File: src/rtl/lsu_pkg.sv
// lsu_pkg: shared state encoding, RV32I funct3 codes and access-size helpers for the load/store unit
package lsu_pkg;
  typedef enum logic [2:0] {S_IDLE, S_RD, S_LDRESP, S_WR, S_ERR} lsu_state_e;
  localparam logic [2:0] F3_B  = 3'b000;
  localparam logic [2:0] F3_H  = 3'b001;
  localparam logic [2:0] F3_W  = 3'b010;
  localparam logic [2:0] F3_BU = 3'b100;
  localparam logic [2:0] F3_HU = 3'b101;
  function automatic logic is_byte(input logic [2:0] f3);
    return f3[1:0] == F3_B[1:0];
  endfunction
  function automatic logic is_half(input logic [2:0] f3);
    return f3[1:0] == F3_H[1:0];
  endfunction
  // the unused encodings 011/110/111 fall through to a full-word access
  function automatic logic is_word(input logic [2:0] f3);
    return !is_byte(f3) && !is_half(f3);
  endfunction
  function automatic logic is_unsigned(input logic [2:0] f3);
    return f3[2];
  endfunction
  function automatic logic misaligned(input logic [2:0] f3, input logic [1:0] a);
    return is_half(f3) ? a[0] : is_word(f3) ? |a : 1'b0;
  endfunction
endpackage

File: src/rtl/lsu_align.sv
// lsu_align: byte/half lane extraction with sign/zero extension (loads) and lane merge into the old word (sub-word stores)
module lsu_align
  import lsu_pkg::*;
(
  input  logic [2:0]  funct3_i,
  input  logic [1:0]  addr_lo_i,
  input  logic [31:0] rdata_i,
  input  logic [31:0] wdata_i,
  output logic [31:0] ld_data_o,
  output logic [31:0] st_data_o
);
  logic [7:0]  b;
  logic [15:0] h;
  logic        sx;
  assign b  = rdata_i[{addr_lo_i, 3'b000} +: 8];
  assign h  = addr_lo_i[1] ? rdata_i[31:16] : rdata_i[15:0];
  assign sx = !is_unsigned(funct3_i);
  assign ld_data_o = is_byte(funct3_i) ? {{24{sx & b[7]}}, b} :
                     is_half(funct3_i) ? {{16{sx & h[15]}}, h} : rdata_i;
  // overwrite only the addressed lane of the word just read back
  always_comb begin
    st_data_o = rdata_i;
    if (is_byte(funct3_i)) st_data_o[{addr_lo_i, 3'b000} +: 8] = wdata_i[7:0];
    else if (is_half(funct3_i)) st_data_o[{addr_lo_i[1], 4'b0000} +: 16] = wdata_i[15:0];
    else st_data_o = wdata_i;
  end
endmodule

File: src/rtl/load_store_unit.sv
// load_store_unit: RV32I byte/half/word loads and stores onto a word-addressed memory; LSU_MISALIGN_TRAP_EN enables the misalignment error path
module load_store_unit
  import lsu_pkg::*;
#(
  parameter int N = 32
) (
  input  logic         clk,
  input  logic         rst,
  input  logic         req_valid,
  output logic         req_ready,
  input  logic         req_write,
  input  logic [2:0]   req_funct3,
  input  logic [N-1:0] req_addr,
  input  logic [N-1:0] req_wdata,
  output logic         resp_valid,
  output logic [N-1:0] resp_rdata,
  output logic         resp_err,
  output logic [N-1:0] mem_addr,
  output logic         mem_write_enable,
  output logic [N-1:0] mem_write_data,
  input  logic [N-1:0] mem_read_data
);
  lsu_state_e   state_q, state_d;
  logic         write_q;
  logic [2:0]   f3_q;
  logic [N-1:0] addr_q, wdata_q;
  logic [N-1:0] ld_data, st_data;
  logic         accept, mis;
  assign accept = req_valid && state_q == S_IDLE;
`ifdef LSU_MISALIGN_TRAP_EN
  assign mis      = misaligned(req_funct3, req_addr[1:0]);
  assign resp_err = state_q == S_ERR;
`else
  assign mis      = 1'b0;
  assign resp_err = 1'b0;
`endif
  // next state: full-word stores skip the read, sub-word stores read first to merge
  always_comb begin
    state_d = state_q;
    case (state_q)
      S_IDLE:  state_d = !accept ? S_IDLE : mis ? S_ERR :
                         (req_write && is_word(req_funct3)) ? S_WR : S_RD;
      S_RD:    state_d = write_q ? S_WR : S_LDRESP;
      default: state_d = S_IDLE;
    endcase
  end
  // state register and request latch; reset abandons any in-flight access
  always_ff @(posedge clk or posedge rst) begin
    if (rst) begin
      state_q <= S_IDLE;
      write_q <= 1'b0;
      f3_q    <= '0;
      addr_q  <= '0;
      wdata_q <= '0;
    end else begin
      state_q <= state_d;
      if (accept) begin
        write_q <= req_write;
        f3_q    <= req_funct3;
        addr_q  <= req_addr;
        wdata_q <= req_wdata;
      end
    end
  end
  lsu_align u_align (
    .funct3_i  (f3_q),
    .addr_lo_i (addr_q[1:0]),
    .rdata_i   (mem_read_data),
    .wdata_i   (wdata_q),
    .ld_data_o (ld_data),
    .st_data_o (st_data)
  );
  assign req_ready        = state_q == S_IDLE;
  assign resp_valid       = state_q == S_LDRESP || state_q == S_WR || state_q == S_ERR;
  assign resp_rdata       = state_q == S_LDRESP ? ld_data : '0;
  assign mem_addr         = {2'b00, addr_q[N-1:2]};
  assign mem_write_enable = state_q == S_WR;
  assign mem_write_data   = state_q == S_WR ? st_data : '0;
endmodule

File: config.mk
export PLATFORM = asap7
export DESIGN_NAME = load_store_unit
export DESIGN_NICKNAME = d
export VERILOG_FILES = /design/src/rtl/lsu_pkg.sv /design/src/rtl/lsu_align.sv /design/src/rtl/load_store_unit.sv
export SDC_FILE = /design/constraint.sdc
export NUM_CORES = 1
export LEC_CHECK = 0
export BUFFER_PORTS_ARGS = -buffer_cell BUFx2_ASAP7_75t_R
export CAP_MARGIN = 10
export CORE_MARGIN = 0.5
export CORE_UTILIZATION = 45
export CORNER = BC
export DETAILED_ROUTE_END_ITERATION = 7
export PLACE_DENSITY = 0.85
export RECOVER_POWER = 50
export SYNTH_ARGS = -nofsm -noshare
export SYNTH_HDL_FRONTEND = slang
export SYNTH_HIERARCHICAL = 1
export SYNTH_MINIMUM_KEEP_SIZE = 0
export SYNTH_SLANG_ARGS = --single-unit
File: constraint.sdc
# times in ps, capacitances in fF
create_clock -name clk -period 190 [get_ports clk]
set_input_delay 9.5 -clock clk [delete_from_list [all_inputs] [get_ports clk]]
set_output_delay 9.5 -clock clk [all_outputs]
set_load 2 [all_outputs]
After elaboration in Yosys (flattened, before gate mapping)
Cells that the tools add are included.

Input bits: 103. Logic and storage cells: 44. Register bits after elaboration: 71. Output and inout bits: 100.

Add/sub/neg operators: 2. Bitwise operators: 2. Equality and inequality tests: 6. Muxes and demuxes: 13. Shift-type cells: 5. Reduce and logical (&&, ||, !) cells: 11.

Operator list (number): $mux W32 (6); $bwmux W32 (2); $shift A16 B7 Y32 const A (1); $shift A8 B7 Y32 const A (1); $shiftx A16 B7 Y32 (1); $shiftx A32 B6 Y8 (1); $shiftx A8 B7 Y32 (1); $mux W16 (1); $neg A5 Y7 (2); $eq A3 B2 Y1 const B (2); $eq A2 B1 Y1 const B (2); $logic_not A2 Y1 (2); $mux W2 (2); $pmux W2 S2 (1); $eq A3 B1 Y1 const B (1); $eq A3 B3 Y1 const B (1); $logic_and A1 B1 Y1 (3); $logic_not A1 Y1 (3); $logic_not A3 Y1 (1); $and A1 B1 Y1 (2); $logic_or A1 B1 Y1 (2); $mux W1 (1).

Logic depth before layout (Yosys ltp)
Gate-level depths: netlist of the first run.

Word-level depth: 7. Gate-level depth with buffers: 9. Depth with buffers taken out: 6.

By module
Netlist of the first run, hierarchy kept.

Modules (own cells, without submodules): load_store_unit (area an instance 53.363 µm², sequential area each 26.536 µm², instances 1, cells an instance 406); lsu_align (area an instance 31.420 µm², sequential area each 0.000 µm², instances 1, cells an instance 307).

Worst setup path before layout of the first run
No wires, ideal clock.

Kind: flip-flop to output port. From: reg addr_q[0]. To: out resp_rdata[21]. Path buffers: 3. Data required time: 180.5 ps. Cell stages (with the launch flop): 10. Data arrival time: 185.8 ps. Setup slack: -5.3 ps. Cells stage by stage: DFFASRHQNx1 -> INVx1 -> BUFx6f -> INVx4 -> BUFx12f -> AO211x2 -> NAND3x2 -> BUFx12f -> NAND2x2 -> AND3x1.

Word-level cells in the longest chain between the ends: 4.

Ends and longest elaborated chain: from (decl) (RTL line load_store_unit.sv:26) `logic [N-1:0] addr_q, wdata_q;`; from (signal assigned) (RTL line load_store_unit.sv:60) `addr_q <= req_addr;`; $shiftx A32 B6 Y8 (RTL line lsu_align.sv:15) `assign b = rdata_i[{addr_lo_i, 3'b000} +: 8];`; $and A1 B1 Y1 (RTL line lsu_align.sv:18) `assign ld_data_o = is_byte(funct3_i) ? {{24{sx & b[7]}}, b} :`; $mux W32 (RTL line lsu_align.sv:18); named net ld_data[21] (RTL line load_store_unit.sv:27) `logic [N-1:0] ld_data, st_data;`; $mux W32 (RTL line load_store_unit.sv:75) `assign resp_rdata = state_q == S_LDRESP ? ld_data : '0;`; to (decl) (RTL line load_store_unit.sv:16) `output logic [N-1:0] resp_rdata,`.

The timed path passes the listed nets, and every way through them passes these cells.

Worst setup path after layout of the first run
From: reg addr_q[1]. To: out mem_write_data[2].

Word-level cells in the longest chain between the ends: 6. Elaborated cells on any way between the ends: 11. Classes of those cells: 2 x add/sub; 4 x shift; 5 x mux.

Ends and longest elaborated chain: $neg A5 Y7 (RTL line lsu_align.sv:24) `else if (is_half(funct3_i)) st_data_o[{addr_lo_i[1], 4'b0000} +: 16] = wdata_i[15:0];`; $shiftx A16 B7 Y32 or $shift A16 B7 Y32 (tied branches) (RTL line lsu_align.sv:24); $bwmux W32 (RTL line lsu_align.sv:24); $mux W32 (RTL line lsu_align.sv:24); $mux W32 (*) (RTL line lsu_align.sv:23) `if (is_byte(funct3_i)) st_data_o[{addr_lo_i, 3'b000} +: 8] = wdata_i[7:0];`; named net st_data[2] (RTL line load_store_unit.sv:27); $mux W32 (*) (RTL line load_store_unit.sv:78) `assign mem_write_data = state_q == S_WR ? st_data : '0;`; to (decl) (RTL line load_store_unit.sv:20) `output logic [N-1:0] mem_write_data,`.

Mark *: on every way through the listed nets, which the timed path passes. The rest lies on a longest branch.

==> results of run 1 <==
[power groups by stage]
stage | Combinational [mW] | Clock [mW] | Sequential, mW
6_report | 4.26 | 0.427 | 1.21
5_1_grt | 4.40 | 0.447 | 1.22
4_1_cts | 4.21 | 0.426 | 1.20
3_5_place_dp | 3.57 | 0 | 1.22
3_3_place_gp | 3.54 | 0 | 1.22
2_1_floorplan | 3.02 | 0 | 1.19
[metrics by stage]
step                instances  hold WS (ps)  setup TNS (ps)  instance area, sq um
floorplan                 784          14.4           -25.4                  87.9
global placement         1046          25.8            -643                   104
detailed placement       1046          25.9            -693                   104
CTS                      1285          1.76           -3707                   124
global route             1285          1.28           -4261                   124
finish                   1285          3.64           -3820                   124
[routing by layer]
metal  track usage [%]  routed length [microns]
M7                   0                        0
M6                   0                        0
M5                3.08                       73
M4                4.49                      322
M3                30.3                     1280
M2                28.8                      772
[state kept, by name (all words and copies together), names as in the netlist]
signal,cells
addr_q,32
write_q,1
wdata_q,32
f3_q,3
state_q,2
[cells in the final DEF, fill, tap and decap left out, drive strengths merged, types with 3 or more instances in the layout]
| master | Yosys | routed |
|---|---|---|
| BUF | 88 | 484 |
| NAND2 | 114 | 114 |
| INV | 92 | 97 |
| OA21 | 95 | 95 |
| DFFASRHQN | 70 | 70 |
| TIEHI | 1 | 70 |
| AND2 | 59 | 59 |
| AO21 | 57 | 57 |
| AND3 | 52 | 52 |
| AO222 | 22 | 22 |
| OA211 | 16 | 16 |
| AND4 | 15 | 15 |
| OA22 | 8 | 8 |
| OAI21 | 7 | 7 |
| TIELO | 1 | 3 |
| NAND3 | 3 | 3 |
| OR3 | 3 | 3 |
[worst max-delay path: cells and delay by family (launching register included)]
family          cells  cell delay [ps]
buf+inv             3               42
simple gates        3               56
flops               1               47
compound gates      2               52
[area by class of cell]
class	count	area share (%)
well taps	100	2.35
multi-input cells	461	37.9
tie cells	73	2.57
flip-flops and latches	70	21.4
repair buffers	473	30.9
clock inverters	5	0.375
clock buffers	11	1.11
inverters	92	3.38
[cell families (layout without fill, tap and decap cells)]
kind of cell,Yosys count,in the layout,synth area share (%)
flops,70,70,31.3
other cells,2,73,0.103
simple gates,250,250,27.4
buf+inv,180,581,13.3
compound gates,211,211,27.8
[worst paths after layout]
path	end	startpoint	slack (ps)	cells after the start
worst max-delay path	mem_write_data[2]	addr_q[1]	-65	8
worst min-delay path	state_q[1]	req_valid	4	4
worst max register to register	addr_q[15]	state_q[1]	3	7
worst min register to register	addr_q[27]	addr_q[27]	60	3
max in group asynchronous	state_q[1]	rst	72	5
min in group asynchronous	addr_q[16]	rst	27	4
[what timing repair did]
item | CTS | global route
pin swaps | 19 | 27
setup endpoints to repair | 65 | 65
resized for setup | 87 | 12
setup buffers | 11 | 1
gates cloned | 4 | 1
hold buffers | 208 | 0
hold endpoints to repair | 96 | 0
==> impl_metrics.tcl, run 1 <==
set metrics [dict create \
    netlist_instances 713 \
    cp.required_ps 181 \
    hold_class "input pin to flip-flop" \
    fin_crit_sh_pct 134 \
    place.gp.congestion 0.635 \
    via_count 8451 \
    drv_cap 0 \
    worst_slack_ps -65.3 \
    synth.most_common_cell "NAND2x1" \
    fin_util_pct 67.4 \
    synth_seq_cells 70 \
    internal_power_mw 3.56 \
    critPathKind "flip-flop to output pin" \
    synthTopCellsByArea "DFFASRHQNx1 (31%), OA21x2 (11%), NAND2x1 (11%), BUFx2 (6.1%), AND2x2 (6.1%)" \
    path_common_cell "AND2x2" \
    ir_worst_vdd_mv 12.2 \
    max_stage_delay_ps 47 \
    antenna_cells 0 \
    synth_top_area_share_pct 31.3 \
    worstPathArrival_ps 246 \
    first_iter_violations 251 \
    drive_gt1_share_pct 61.0 \
    synth_warnings 33 \
    crit_slowest_cell "DFFASRHQNx1" \
    cellLeakagePower_nw 75.4 \
    fin_worst_skew_ps 2.08 \
    cts_tree "built" \
    tightest_slew_ps 169 \
    grt_max_degree 37 \
    wirelength_microns 2450 \
    multiInputGateArea_sq_um 47.1 \
    cts_buffers 9 \
    syn_area_sq_um 84.8 \
    fp.dieH_microns 14.7 \
    io_buffer_count 199 \
    htreeDepth 3 \
    die-area_sq_um 217 \
    setup_violations 64 \
    drtAntennaViolNets 0 \
    combPwrFrac_pct 72.3 \
    fp.dieW_microns 14.7 \
    core-area_sq_um 184 \
    finalMaxSlewViolations 0 \
    num_rows 50 \
    p_per_area_nw_per_um2 47500 \
    clock-sinks 70 \
    seqPwrFrac_pct 20.5 \
    clk_pin_slew_worst_paths_ps 18 \
    swShare_pct 39.7 \
    pwr-share-clk_pct 7.2 \
    cts_max_path_buffers 2 \
    outcome "finished with violations" \
    via_per_inst 6.58 \
    ys_seq_area_share_pct 31.3 \
    dp_hpwl_microns 1660 \
    violations "negative setup slack" \
    rsz0062_at_grt "true" \
    hold_viol 0 \
    yosys.cell_types.count 35 \
    place_ws_ps -17.9 \
    layout.nets 1283 \
    timing.slew.headroom_pct 47.3 \
    num-fill-cells 958 \
    start_kind "flip-flop" \
    grt_overflow_total 0 \
    power.switching_mw 2.34 \
    grt_pass1_wl_microns 3780 \
    synthTopCellsByCount "NAND2x1 (104), OA21x2 (95), INVx1 (90)" \
    ys_async_sr_fraction_pct 100 \
    layout.area.seq_sq_um 26.5 \
    total_power_mw 5.90 \
    grt_pass1_vias 8045 \
    ios 203 \
    final.min_clock_period_ps 255 \
    critical_path.max_fanout 8 \
    grt_usage_pct 13.8 \
    yosysTopAreaCell "DFFASRHQNx1" \
    synth-main-ff-cell "DFFASRHQNx1" \
    crit_path_cell_trace "INVx2 -> BUFx3 -> OR4x1 -> OA211x2 -> AND2x2 -> AO21x2 -> AND2x2 -> BUFx2" \
    fmax_mhz 3920 \
    avgSynthCellArea_sq_um 0.119 \
    cts_root_buf "BUFx4" \
    clk-insertion-delay-late_ps 47 \
    critPathCaptureType "output pin" \
    wl_per_cell_microns 1.90 \
    detail_route.first_pass.iterations 4 \
    area_growth_pct 46.6 \
    drc 0 \
    start_util_pct 46.0 \
]
(Power assumes the default switching activity.)
==> inputs of run 2 (changes only) <==
==> constraint.sdc (replaced) <==
# times in ps, capacitances in fF
create_clock -name clk -period 190 [get_ports clk]
set_input_delay 38 -clock clk [delete_from_list [all_inputs] [get_ports clk]]
set_output_delay 38 -clock clk [all_outputs]
set_load 2 [all_outputs]
==> run 2 against run 1 <==
Critical path depth stayed put. The flow still finishes with violations (negative setup slack). Largest power group unchanged. Worst hold slack worse by 0.82 ps. Clock-buffer cell count is 1 higher.
==> impl_metrics.tcl, run 2 (same netlist as run 1, synthesis figures left out) <==
set metrics [dict create \
    outcome "finished with violations" \
    violations "negative setup slack" \
    first_iter_violations 185 \
    place.gp.congestion 0.623 \
    tightest_slew_ps 152 \
    fp.dieW_microns 14.7 \
    drc 0 \
    critPathKind "flip-flop to output pin" \
    clk-insertion-delay-late_ps 47 \
    whs_ps 2.82 \
    worst_slack_ps -95.0 \
    crit_path_cell_trace "INVx1 -> BUFx6f -> OR4x1 -> OA211x2 -> AND2x2 -> AO21x2 -> AND2x2 -> BUFx3" \
    cellLeakagePower_nw 71.3 \
    io_buffer_count 199 \
    max_stage_delay_ps 44 \
    final_cell_area_sq_um 116 \
    via_per_inst 6.80 \
    rsz0062_at_grt "true" \
    layout_common_cells "BUFx2 (198), NAND2x1 (101), OA21x2 (95)" \
    start_util_pct 46.0 \
    drtAntennaViolNets 0 \
    worstPathArrival_ps 247 \
    grt_max_degree 31 \
    reg2reg_depth 5 \
    final.min_clock_period_ps 285 \
    cts_buffers 9 \
    place_ws_ps -51.9 \
    die-area_sq_um 217 \
    final_cells 1137 \
    crit_family "simple AND/OR/NAND/NOR gates" \
    finalMaxSlewViolations 0 \
    dp.cells 1075 \
    hold_depth 2 \
    critPathCaptureType "output pin" \
    crit_slowest_cell "DFFASRHQNx1" \
    critical_path.max_fanout 8 \
    final_common_cell "BUFx2" \
    cp.depth 8 \
    grt_pass1_wl_microns 3380 \
    area_growth_pct 36.5 \
    start_kind "flip-flop" \
    grt_usage_pct 12.3 \
    timing.slew.headroom_pct 52.5 \
    place_area_sq_um 107 \
    antenna_cells 0 \
    fin_crit_sh_pct 150 \
    wl_per_cell_microns 2.01 \
    detail_route.first_pass.iterations 4 \
    clock-sinks 70 \
    hold_viol 0 \
    drv_cap 0 \
    hold_class "input pin to flip-flop" \
    grt_pass1_vias 6891 \
    ios 203 \
    crit_buf_inv 3 \
    wirelength_microns 2280 \
    cts_max_path_buffers 2 \
    via_count 7736 \
    cts_tree "built" \
    cts_root_buf "BUFx4" \
    num_rows 50 \
    layout.nets 1135 \
    cp.required_ps 152 \
    core-area_sq_um 184 \
    setup_violations 67 \
    clk_pin_slew_worst_paths_ps 18 \
    htreeDepth 3 \
    p_per_area_nw_per_um2 49800 \
    fmax_mhz 3510 \
    path_common_cell "AND2x2" \
    drive_gt1_share_pct 56.0 \
    fp.dieH_microns 14.7 \
    fin_worst_skew_ps 3.04 \
    largest_registers "addr_q (32), wdata_q (32), f3_q (3)" \
    ir_worst_vdd_mv 12.1 \
    dp_hpwl_microns 1690 \
    grt_overflow_total 0 \
]
==> run 2: cell types whose count changed in the layout (fill, tap and decap cells not counted), sizes merged <==
cell and change:
AND2 +1, BUF -149, NAND3 +1, INV -1
==> run 2: final cells by class <==
| class | count | area (sq um) |
|---|---|---|
| clock buffers | 12 | 1.50 |
| clock inverters | 4 | 0.335 |
| fillers | 912 | 68.7 |
| inverters | 92 | 4.23 |
| multi-input cells | 463 | 48.5 |
| flip-flops and latches | 70 | 26.5 |
| well taps | 100 | 2.92 |
| tie cells | 73 | 3.19 |
| repair buffers | 323 | 28.5 |
==> run 2: final timing paths <==
check	start	to	slack (ps)
setup / recovery	addr_q[1]	mem_write_data[0]	-95
hold / removal	req_addr[10]	addr_q[10]	3
setup reg to reg	state_q[0]	addr_q[3]	12
hold reg to reg	addr_q[5]	addr_q[5]	48
max in group asynchronous	rst	addr_q[30]	78
min in group asynchronous	rst	wdata_q[6]	26
==> run 2: power breakdown <==
group / internal [mW] / switching, mW
Combinational: 2.27 / 1.88
Clock: 0.208 / 0.208
Sequential: 0.984 / 0.216
Total: 3.46 / 2.30
==> run 2: metal layers <==
layer | track usage (%) | up-vias | wire length (microns) | part of all wire, %
M6 | 0 | 0 | 0 | 0
M7 | 0 | - | 0 | 0
M3 | 24.6 | 688 | 1090 | 48
M5 | 3.84 | 2 | 109 | 4.8
M2 | 27.0 | 3997 | 745 | 33
M1 | - | 2922 | - | -
M4 | 5.08 | 127 | 340 | 15
==> run 2: through the flow <==
| stage | util, % | power [mW] | TNS (ps) |
|---|---|---|---|
| 2_1_floorplan | - | 4.35 | -1314 |
| 3_3_place_gp | 58.2 | 4.94 | -2748 |
| 3_5_place_dp | 58.2 | 4.98 | -2817 |
| 4_1_cts | 61.3 | 5.65 | -5726 |
| 5_1_grt | 62.7 | 5.93 | -6247 |
| 6_report | 62.7 | 5.76 | -5691 |
==> run 2: timing repair <==
| item | 4_1_cts | 5_1_grt |
|---|---|---|
| cloned | 9 | 2 |
| pin swaps | 14 | 8 |
| setup buffers | 8 | 6 |
| endpoints found under the setup margin | 67 | 114 |
| hold buffers | 0 | 23 |
| resized for setup | 80 | 21 |
| endpoints found under the hold margin | 0 | 23 |
